<file path="config.mk">
export PLATFORM = asap7
export DESIGN_NAME = obstacle_scheduler
export DESIGN_NICKNAME = d
export VERILOG_FILES = /design/src/rtl/heroe_pkg.sv /design/src/rtl/obstacle_lfsr.sv /design/src/rtl/obstacle_scheduler.sv
export SDC_FILE = /design/constraint.sdc
export NUM_CORES = 1
export LEC_CHECK = 0
export ABC_CLOCK_PERIOD_IN_PS = 885
export BUFFER_PORTS_ARGS = -buffer_cell BUFx2_ASAP7_75t_R
export CORE_UTILIZATION = 45
export CORNER = TC
export CTS_BUF_LIST = BUFx16f_ASAP7_75t_R
export DETAILED_ROUTE_END_ITERATION = 8
export RECOVER_POWER = 50
export SETUP_SLACK_MARGIN = 30.0
export SLEW_MARGIN = 15
export SYNTH_ARGS = -nofsm -noshare
export SYNTH_HDL_FRONTEND = slang
export SYNTH_SLANG_ARGS = --single-unit
</file>
<file path="constraint.sdc">
# times in ps, capacitances in fF
create_clock -name clk -period 885 [get_ports clk]
set_input_delay 0 -clock clk [delete_from_list [all_inputs] [get_ports clk]]
set_output_delay 0 -clock clk [all_outputs]
set_load 2 [all_outputs]
</file>
<file path="src/rtl/heroe_pkg.sv">
// Shared types, constants and the obstacle mask helper for the HEROE
// obstacle field.
package heroe_pkg;

  typedef enum logic [2:0] {
    ST_IDLE = 3'd0,
    ST_RUN  = 3'd1,
    ST_HIT  = 3'd2,
    ST_OVER = 3'd3
  } state_t;

  localparam logic [3:0] KEY_UP    = 4'h2;
  localparam logic [3:0] KEY_DOWN  = 4'h8;
  localparam logic [3:0] KEY_START = 4'h5;

  localparam int LANES = 3;
  localparam int COLS  = 7;

  localparam logic [3:0] LFSR_SEED = 4'h9;

  // Base lane from tipo[1:0] (3 = empty), tipo[3] adds the next lane up mod 3.
  function automatic logic [2:0] obs_mask(input logic [3:0] tipo);
    logic [2:0] m;
    case (tipo[1:0])
      2'd0:    m = tipo[3] ? 3'b011 : 3'b001;
      2'd1:    m = tipo[3] ? 3'b110 : 3'b010;
      2'd2:    m = tipo[3] ? 3'b101 : 3'b100;
      default: m = 3'b000;
    endcase
    return m;
  endfunction

endpackage

</file>
<file path="src/rtl/obstacle_lfsr.sv">
// Free-running 4-bit Fibonacci LFSR (x^4+x^3+1), seeded on reset.
module obstacle_lfsr
  import heroe_pkg::*;
(
  input  logic       clk,
  input  logic       rst_n,
  output logic [3:0] value
);

  always_ff @(posedge clk) begin
    if (!rst_n) value <= LFSR_SEED;
    else        value <= {value[2:0], value[3] ^ value[2]};
  end

endmodule

</file>
<file path="src/rtl/obstacle_scheduler.sv">
// HEROE game sequencer: FSM, obstacle field shifting/spawning, hero lane,
// collision detection, scoring and step-period speed-up.
module obstacle_scheduler
  import heroe_pkg::*;
#(
  parameter int TICK_DIV     = 25_000_000,
  parameter int TICK_MIN     = 6_250_000,
  parameter int SPEEDUP_STEP = 1_000_000,
  parameter int HIT_CYCLES   = 12_500_000
)(
  input  logic        clk,
  input  logic        rst_n,
  input  logic        keypad_pressed,
  input  logic [3:0]  key_code,
  output logic [2:0]  presente,
  output logic [20:0] display_obs,
  output logic [1:0]  hero_lane,
  output logic [3:0]  tipo_obs,
  output logic [3:0]  r_reg,
  output logic [7:0]  score,
  output logic        step,
  output logic        game_over
);

  localparam logic [31:0] PERIOD_INIT = 32'(TICK_DIV);
  localparam logic [31:0] PERIOD_MIN  = 32'(TICK_MIN);
  localparam logic [31:0] PERIOD_DEC  = 32'(SPEEDUP_STEP);
  localparam logic [31:0] HIT_LAST    = 32'(HIT_CYCLES - 1);

  function automatic logic [7:0] sat_inc(input logic [7:0] v);
    return (v == 8'hFF) ? v : v + 8'd1;
  endfunction

  function automatic logic [31:0] faster(input logic [31:0] p);
    return (p >= PERIOD_MIN + PERIOD_DEC) ? p - PERIOD_DEC : PERIOD_MIN;
  endfunction

  function automatic logic [20:0] shift_field(input logic [20:0] f, input logic [2:0] col6);
    logic [20:0] n;
    n = '0;
    for (int l = 0; l < LANES; l++) begin
      n[l*COLS +: COLS-1]  = f[l*COLS+1 +: COLS-1];
      n[l*COLS + COLS - 1] = col6[l];
    end
    return n;
  endfunction

  state_t      state, state_nxt;
  logic [31:0] cnt, cnt_nxt, period, period_nxt;
  logic [20:0] field_nxt;
  logic [1:0]  lane_nxt;
  logic [7:0]  score_nxt, score_inc;
  logic [3:0]  tipo_nxt;
  logic        gap, gap_nxt, step_nxt;
  logic [2:0]  col0;
  logic        key_up, key_down, key_start, collide;

  obstacle_lfsr u_lfsr (
    .clk   (clk),
    .rst_n (rst_n),
    .value (r_reg)
  );

  assign presente  = state;
  assign col0      = {display_obs[2*COLS], display_obs[COLS], display_obs[0]};
  assign collide   = col0[hero_lane];
  assign key_up    = keypad_pressed && (key_code == KEY_UP);
  assign key_down  = keypad_pressed && (key_code == KEY_DOWN);
  assign key_start = keypad_pressed && (key_code == KEY_START);
  assign score_inc = sat_inc(score);

  always_comb begin
    state_nxt  = state;
    cnt_nxt    = cnt;
    period_nxt = period;
    field_nxt  = display_obs;
    lane_nxt   = hero_lane;
    score_nxt  = score;
    tipo_nxt   = tipo_obs;
    gap_nxt    = gap;
    step_nxt   = 1'b0;
    case (state)
      ST_IDLE: if (key_start) state_nxt = ST_RUN;
      ST_RUN: begin
        // A collision freezes everything else on this edge.
        if (collide) begin
          state_nxt = ST_HIT;
          cnt_nxt   = '0;
        end else begin
          if (key_up && hero_lane < 2'd2)   lane_nxt = hero_lane + 2'd1;
          if (key_down && hero_lane > 2'd0) lane_nxt = hero_lane - 2'd1;
          if (cnt == period - 32'd1) begin
            cnt_nxt  = '0;
            step_nxt = 1'b1;
            if (col0 != 3'b000) begin
              score_nxt = score_inc;
              if (score_inc != score && score_inc[2:0] == 3'd0) period_nxt = faster(period);
            end
            if (gap) begin
              field_nxt = shift_field(display_obs, 3'b000);
              gap_nxt   = 1'b0;
            end else begin
              field_nxt = shift_field(display_obs, obs_mask(r_reg));
              tipo_nxt  = r_reg;
              gap_nxt   = 1'b1;
            end
          end else begin
            cnt_nxt = cnt + 32'd1;
          end
        end
      end
      ST_HIT: begin
        if (cnt == HIT_LAST) begin
          state_nxt = ST_OVER;
          cnt_nxt   = '0;
        end else begin
          cnt_nxt = cnt + 32'd1;
        end
      end
      ST_OVER: if (key_start) state_nxt = ST_IDLE;
      default: state_nxt = ST_IDLE;
    endcase
    // IDLE holds a fresh game; clearing on entry makes it visible immediately.
    if (state_nxt == ST_IDLE) begin
      field_nxt  = '0;
      score_nxt  = '0;
      period_nxt = PERIOD_INIT;
      lane_nxt   = 2'd1;
      gap_nxt    = 1'b0;
      cnt_nxt    = '0;
    end
  end

  always_ff @(posedge clk) begin
    if (!rst_n) begin
      state       <= ST_IDLE;
      cnt         <= '0;
      period      <= PERIOD_INIT;
      display_obs <= '0;
      hero_lane   <= 2'd1;
      score       <= '0;
      tipo_obs    <= '0;
      gap         <= 1'b0;
      step        <= 1'b0;
      game_over   <= 1'b0;
    end else begin
      state       <= state_nxt;
      cnt         <= cnt_nxt;
      period      <= period_nxt;
      display_obs <= field_nxt;
      hero_lane   <= lane_nxt;
      score       <= score_nxt;
      tipo_obs    <= tipo_nxt;
      gap         <= gap_nxt;
      step        <= step_nxt;
      game_over   <= (state_nxt == ST_OVER);
    end
  end

endmodule
</file>
==> results of run 1 <==
sequential cells by signal, summed over array words and instances (netlist names), 2 cells and up:
name          flops
cnt              32
display_obs      21
hero_lane         2
period           27
presente          2
score             8
tipo_obs          4
u_lfsr.value      4
per-stage QoR:
step	utilization (%)	hold WS [ps]	std cells	power, W	setup WS (ps)
2_1_floorplan	-	21.9	759	0.000148	397
3_3_place_gp	46.7	31.5	853	0.000150	301
3_5_place_dp	46.7	32.0	853	0.000150	294
4_1_cts	49.1	6.04	872	0.000294	289
5_1_grt	49.1	12.1	872	0.000299	220
6_report	49.1	10.0	872	0.000293	245
where the power goes:
| part | switching [W] | internal [W] |
|---|---|---|
| Clock | 0.0000689 | 0.0000784 |
| Combinational | 0.00000384 | 0.00000265 |
| Sequential | 0.000000424 | 0.000139 |
cell usage after synthesis (all sizes together):
library cell,count,share of area [%]
OA21,20,2.2
XNOR2,30,5.1
XOR2,21,3.6
BUF,65,5.1
OR4,24,2.6
OR5,9,1.1
OA211,41,5.1
OA22,1,0.16
AOI22,1,0.16
AO32,5,0.62
OR3,44,4.1
AO221,2,0.31
OAI22,1,0.16
AO211,2,0.50
AND3,47,4.4
NOR2,26,2.4
AND2,23,2.1
NAND3,4,0.68
OAI21,18,2.2
AND4,50,5.4
AOI221,5,1.1
INV,78,3.6
NAND2,32,3.0
AND5,13,1.6
DFFHQN,103,32
AOI211,6,1.1
AO31,2,0.50
AO22,2,0.28
AOI21,19,2.4
TIELO,1,0.047
NOR3,2,0.34
AO21,53,4.9
OR2,9,0.84
critical path, stage by stage, from the launching register on:
cell      delay, ps
DFFHQNx1        105
AND3x1           71
AND5x1           58
XNOR2x2          39
OR4x1            44
NOR3x1           16
AND4x1           57
BUFx2            75
NAND2x1          86
OA211x2          58
routing by layer:
metal  part of all wire, %  wire length [um]  global-route usage, %  vias to the layer above
M2                      41               808                   20.6                     3861
M7                       0                 0                      0                        -
M1                       -                 -                      -                     2708
M6                       0                 0                      0                        0
M3                      49               980                   18.5                      348
M4                     7.8               154                   2.61                       39
M5                     1.9                38                   1.93                        0
how the worst min path moves through the flow:
| stage | start | end | slack [ps] |
|---|---|---|---|
| final | key_code[3] | hero_lane[1] | 10 |
| after global routing | key_code[3] | hero_lane[1] | 12 |
| after CTS | key_code[3] | hero_lane[1] | 6 |
| after detailed placement | rst_n | u_lfsr.value[3] | 32 |
| after global placement | rst_n | u_lfsr.value[0] | 32 |
| after floorplan | rst_n | u_lfsr.value[3] | 22 |
kinds of logic (layout without fill, tap and decap cells):
| group | Yosys count | count (layout) |
|---|---|---|
| AND/OR/NAND/NOR | 283 | 283 |
| AO/OA/AOI/OAI | 178 | 178 |
| XOR/XNOR | 51 | 51 |
| flip-flops | 103 | 103 |
| buffers and inverters | 143 | 150 |
| other | 1 | 1 |
area by class of cell:
class | instances | share of cell area, %
multi-input combinational | 512 | 55.0
sequential | 103 | 29.8
timing repair buffer | 56 | 4.06
inverter | 78 | 3.38
tap | 106 | 3.06
clock buffer | 9 | 2.86
clock inverter | 7 | 1.79
tie | 1 | 0.0434
==> results_dict.tcl, run 1 <==
set metrics [dict create \
    n_fill_cell 1068 \
    cts_max_path_buffers 2 \
    placement.cell_area_um2 96.0 \
    worst_slew_pin_slew_ps 253 \
    place.detailed.hpwl_mm 1.40 \
    cts.repair_timing.setup_buffer_count 0 \
    synthToLayoutAreaGrowth_pct 7.52 \
    finalHoldViolations 0 \
    avgViaCountPerCell 7.98 \
    worstPathArrival_ps 684 \
    required_ps 929 \
    synth_comb_area_leader "simple AND/OR/NAND/NOR gates" \
    xor_xnor_portion_of_the_synthesized_cell_area_pct 8.72 \
    starting_density_pct 45.6 \
    fin_tns_setup_ps 0 \
    cts_inserted_buffers 9 \
    period_minus_slack_ps 640 \
    timing.critical_path.from_type "register" \
    timing.hold.worst_path_depth 5 \
    fp.dieArea_um2 270 \
    worst_hold_path_type "in2reg" \
    postRouteAntennaNets 0 \
    critical_path_launch_point "period[6]" \
    ant_diodes 0 \
    max-cap-violations 0 \
    synth_compound_area_share_pct 21.7 \
    pwr_density_cell_mw_per_mm2 2900 \
    num_io_pins 51 \
    net_count_of_the_finished_layout 768 \
    critical_path.endpoint_type "register" \
    final_min_period_over_clock_period_pct 72.3 \
    htree_levels 3 \
    route.detailed.drc 0 \
    vias 6956 \
    timing.critical_path.to "display_obs[14]" \
    tritoncts "built" \
    grt.overflow.total 0 \
    rows 53 \
    grt_setup_unrepaired "false" \
    cts.sinks 103 \
    fp.coreArea_um2 206 \
    postCtsResizedCells 0 \
    final-max-slew-violation-count 0 \
    adder_and_majority_gate_portion_of_the_synthesized_area_pct 0 \
    clk_pin_slew_ps 15 \
    drive_gt1_share_pct 29.1 \
    timing.rr.end "display_obs[14]" \
    syn_inst 759 \
    peakVddDrop_v 0.00124 \
    most-common-layout-cells "103 x DFFHQNx1, 78 x INVx1, 55 x BUFx2" \
    finalWeightedCongestion 0.592 \
    first_global_vias 6467 \
    route.final.wire_length_mm 1.98 \
    clk_latency_ps 51 \
    global_route.usage.total_pct 8.99 \
    fin_worst_skew_ps 5.23 \
    netlist_area_um2 93.8 \
    largest_net_degree_at_the_start_of_global_routing 58 \
    crit_type "reg2reg" \
    die-width_um 16.4 \
    leakagePower_nw 97.8 \
    yosysWarningCount 1 \
    die_h_um 16.4 \
    r2r_cells 9 \
    path_max_fanout 35 \
    relative_slew_slack_pct 21.0 \
    postSynthRegisterBits 103 \
    part_of_the_yosys_area_used_for_sequential_elements_pct 32.0 \
    max_freq_mhz 1560 \
    multi_input_logic_area_um2 55.5 \
    r2r_slack_ps 245 \
    grt_first_pass_wirelength_mm 3.18 \
    post_cts_hold_buffer_count 3 \
    layout.cell_area.non_filler_um2 101 \
    detail_route.iter0.violations 281 \
    drt_pre_antenna_iters 4 \
    postSynthAreaPerCell_um2 0.124 \
    postSynthNetCount 766 \
    result_of_the_run "finished, final reports clean" \
    timing.rr.start "period[6]" \
    io_buffer_count 49 \
    cts-root-buf "BUFx16f" \
    routedWlPerCell_um 2.27 \
    synthSimpleGateAreaFrac_pct 28.7 \
    post_synth_num_cell_types 36 \
    final_common_cell "DFFHQNx1" \
    regArea_um2 30.0 \
    setup_viol 0 \
]
Power figures use the tool's default switching activity.
==> inputs of run 2 (changes only) <==
--- a/config.mk
+++ b/config.mk
@@ -5,12 +5,13 @@
 export SDC_FILE = /design/constraint.sdc
 export NUM_CORES = 1
 export LEC_CHECK = 0
-export ABC_CLOCK_PERIOD_IN_PS = 885
+export ABC_CLOCK_PERIOD_IN_PS = 560
 export BUFFER_PORTS_ARGS = -buffer_cell BUFx2_ASAP7_75t_R
 export CORE_UTILIZATION = 45
 export CORNER = TC
 export CTS_BUF_LIST = BUFx16f_ASAP7_75t_R
 export DETAILED_ROUTE_END_ITERATION = 8
+export PLACE_DENSITY = 0.67
 export RECOVER_POWER = 50
 export SETUP_SLACK_MARGIN = 30.0
 export SLEW_MARGIN = 15
==> constraint.sdc (replaced) <==
# times in ps, capacitances in fF
create_clock -name clk -period 560 [get_ports clk]
set_input_delay 0 -clock clk [delete_from_list [all_inputs] [get_ports clk]]
set_output_delay 0 -clock clk [all_outputs]
set_load 2 [all_outputs]
==> run 2 against run 1 <==
Effect of this change:
- flip-flop and latch count unchanged
- global-route usage up 0.062 points
- worst hold slack worse by 0.075 ps
- core utilization up 0.98 points
- total power up 55%
- clock-buffer cell count unchanged
- cell count up 2.5%
- via count up 0.47%
- register-to-register slack worse by 190 ps
- combinational power up 57%
==> results_dict.tcl, run 2 (synthesis gave the netlist of run 1 again) <==
set metrics [dict create \
    largest_net_degree_at_the_start_of_global_routing 48 \
    global_route.usage.total_pct 9.05 \
    cts_inserted_buffers 9 \
    max-cap-violations 0 \
    path_max_fanout 7 \
    vias 6989 \
    drt_pre_antenna_iters 4 \
    leakagePower_nw 102 \
    report.power.total_w 0.000455 \
    cts.repair_timing.setup_buffer_count 0 \
    n_fill_cell 1064 \
    period_minus_slack_ps 507 \
    route.detailed.drc 0 \
    worst_slew_pin_slew_ps 256 \
    fin_worst_skew_ps 4.52 \
    place.detailed.hpwl_mm 1.43 \
    timing.critical_path.from_type "register" \
    tritoncts "built" \
    final-max-slew-violation-count 0 \
    grt.overflow.total 0 \
    ant_diodes 0 \
    num_io_pins 51 \
    largest_register_ff_count 32 \
    die_h_um 16.4 \
    clk_pin_slew_ps 15 \
    die-width_um 16.4 \
    io_buffer_count 49 \
    wirelength_m2_um 782 \
    fp.dieArea_um2 270 \
    largest-register "cnt" \
    critical_path.endpoint_type "register" \
    route.m3.wl_mm 1.02 \
    cts_max_path_buffers 2 \
    clk_latency_ps 51 \
    cts-root-buf "BUFx16f" \
    required_ps 596 \
    result_of_the_run "finished, final reports clean" \
    starting_density_pct 45.6 \
    pwr_density_cell_mw_per_mm2 4420 \
    detail_route.iter0.violations 190 \
    worst_hold_path_type "in2reg" \
    finalHoldViolations 0 \
    relative_slew_slack_pct 20.1 \
    worstPathArrival_ps 544 \
    fp.coreArea_um2 206 \
    route.final.wire_length_mm 1.98 \
    peakVddDrop_v 0.00256 \
    final_common_cell "DFFHQNx1" \
    grt_setup_unrepaired "false" \
    rows 53 \
    postRouteAntennaNets 0 \
    largestRegisters "cnt (32), period (27), display_obs (21)" \
    drive_gt1_share_pct 31.1 \
    routedWlPerCell_um 2.22 \
    first_global_vias 6521 \
    net_count_of_the_finished_layout 790 \
    most-common-layout-cells "103 x DFFHQNx1, 78 x INVx1, 55 x BUFx2" \
    max_freq_mhz 1970 \
    cts.sinks 103 \
    post_cts_hold_buffer_count 3 \
    m4_length_um 146 \
    fin_tns_setup_ps 0 \
    final_min_period_over_clock_period_pct 90.6 \
    crit_type "reg2reg" \
    setup_viol 0 \
    postCtsResizedCells 0 \
    synthToLayoutAreaGrowth_pct 9.67 \
    grt_first_pass_wirelength_mm 3.18 \
    finalWeightedCongestion 0.583 \
    htree_levels 3 \
    avgViaCountPerCell 7.82 \
]
run 2: cell count changes in the layout (fill, tap and decap cells not counted), sizes merged:
cell	previous run	this run
BUF	65	87
CKINVDC	4	5
INV	81	80
run 2: where the power goes:
part	total [W]	internal, W	leakage (nW)	switching, W
combinational	0.0000103	0.00000423	73.7	0.00000598
sequential	0.000220	0.000220	22.5	0.000000685
clock	0.000224	0.000121	5.74	0.000103
run 2: worst max-delay path, stage by stage (launching register included):
cell and delay (ps):
DFFHQNx1 72, OR4x1 56, OR5x1 63, OR4x1 64
OR5x1 67, OR3x2 50, OR5x1 55, XOR2x2 37
AND3x2 27
run 2: area by class of cell:
| cell class | instances | area (um^2) | share of cell area (%) |
|---|---|---|---|
| tie | 1 | 0.0437 | 0.0425 |
| clock inverter | 7 | 1.90 | 1.84 |
| multi-input combinational | 512 | 55.5 | 53.9 |
| tap | 106 | 3.09 | 3.00 |
| clock buffer | 9 | 2.89 | 2.81 |
| timing repair buffer | 78 | 6.02 | 5.85 |
| sequential | 103 | 30.0 | 29.2 |
| inverter | 78 | 3.41 | 3.32 |
run 2: routing by layer:
layer | track usage [%] | part of all wire [%]
M3 | 18.8 | 52
M4 | 2.84 | 7.4
M7 | 0 | 0
M2 | 20.6 | 39
M6 | 0 | 0
M5 | 1.69 | 1.6
run 2: stage by stage:
step           instances  hold slack [ps]  instance area [um^2]  setup WS, ps  utilization [%]
2_1_floorplan        759             21.9                  93.8          72.0                -
3_3_place_gp         875             30.1                  97.9          58.8             47.6
3_5_place_dp         875             30.8                  97.9          51.9             47.6
4_1_cts              894             7.15                   103          53.8             50.1
5_1_grt              894             10.6                   103          41.5             50.0
6_report             894             9.95                   103          52.6             50.0
run 2: worst paths after layout:
| check | startpoint | to | slack (ps) | cells after the start |
|---|---|---|---|---|
| max reg2reg | cnt[10] | cnt[31] | 53 | 8 |
| min | key_code[3] | hero_lane[1] | 10 | 5 |
| max | cnt[10] | cnt[31] | 53 | 8 |
| min reg2reg | u_lfsr.value[2] | u_lfsr.value[3] | 59 | 1 |
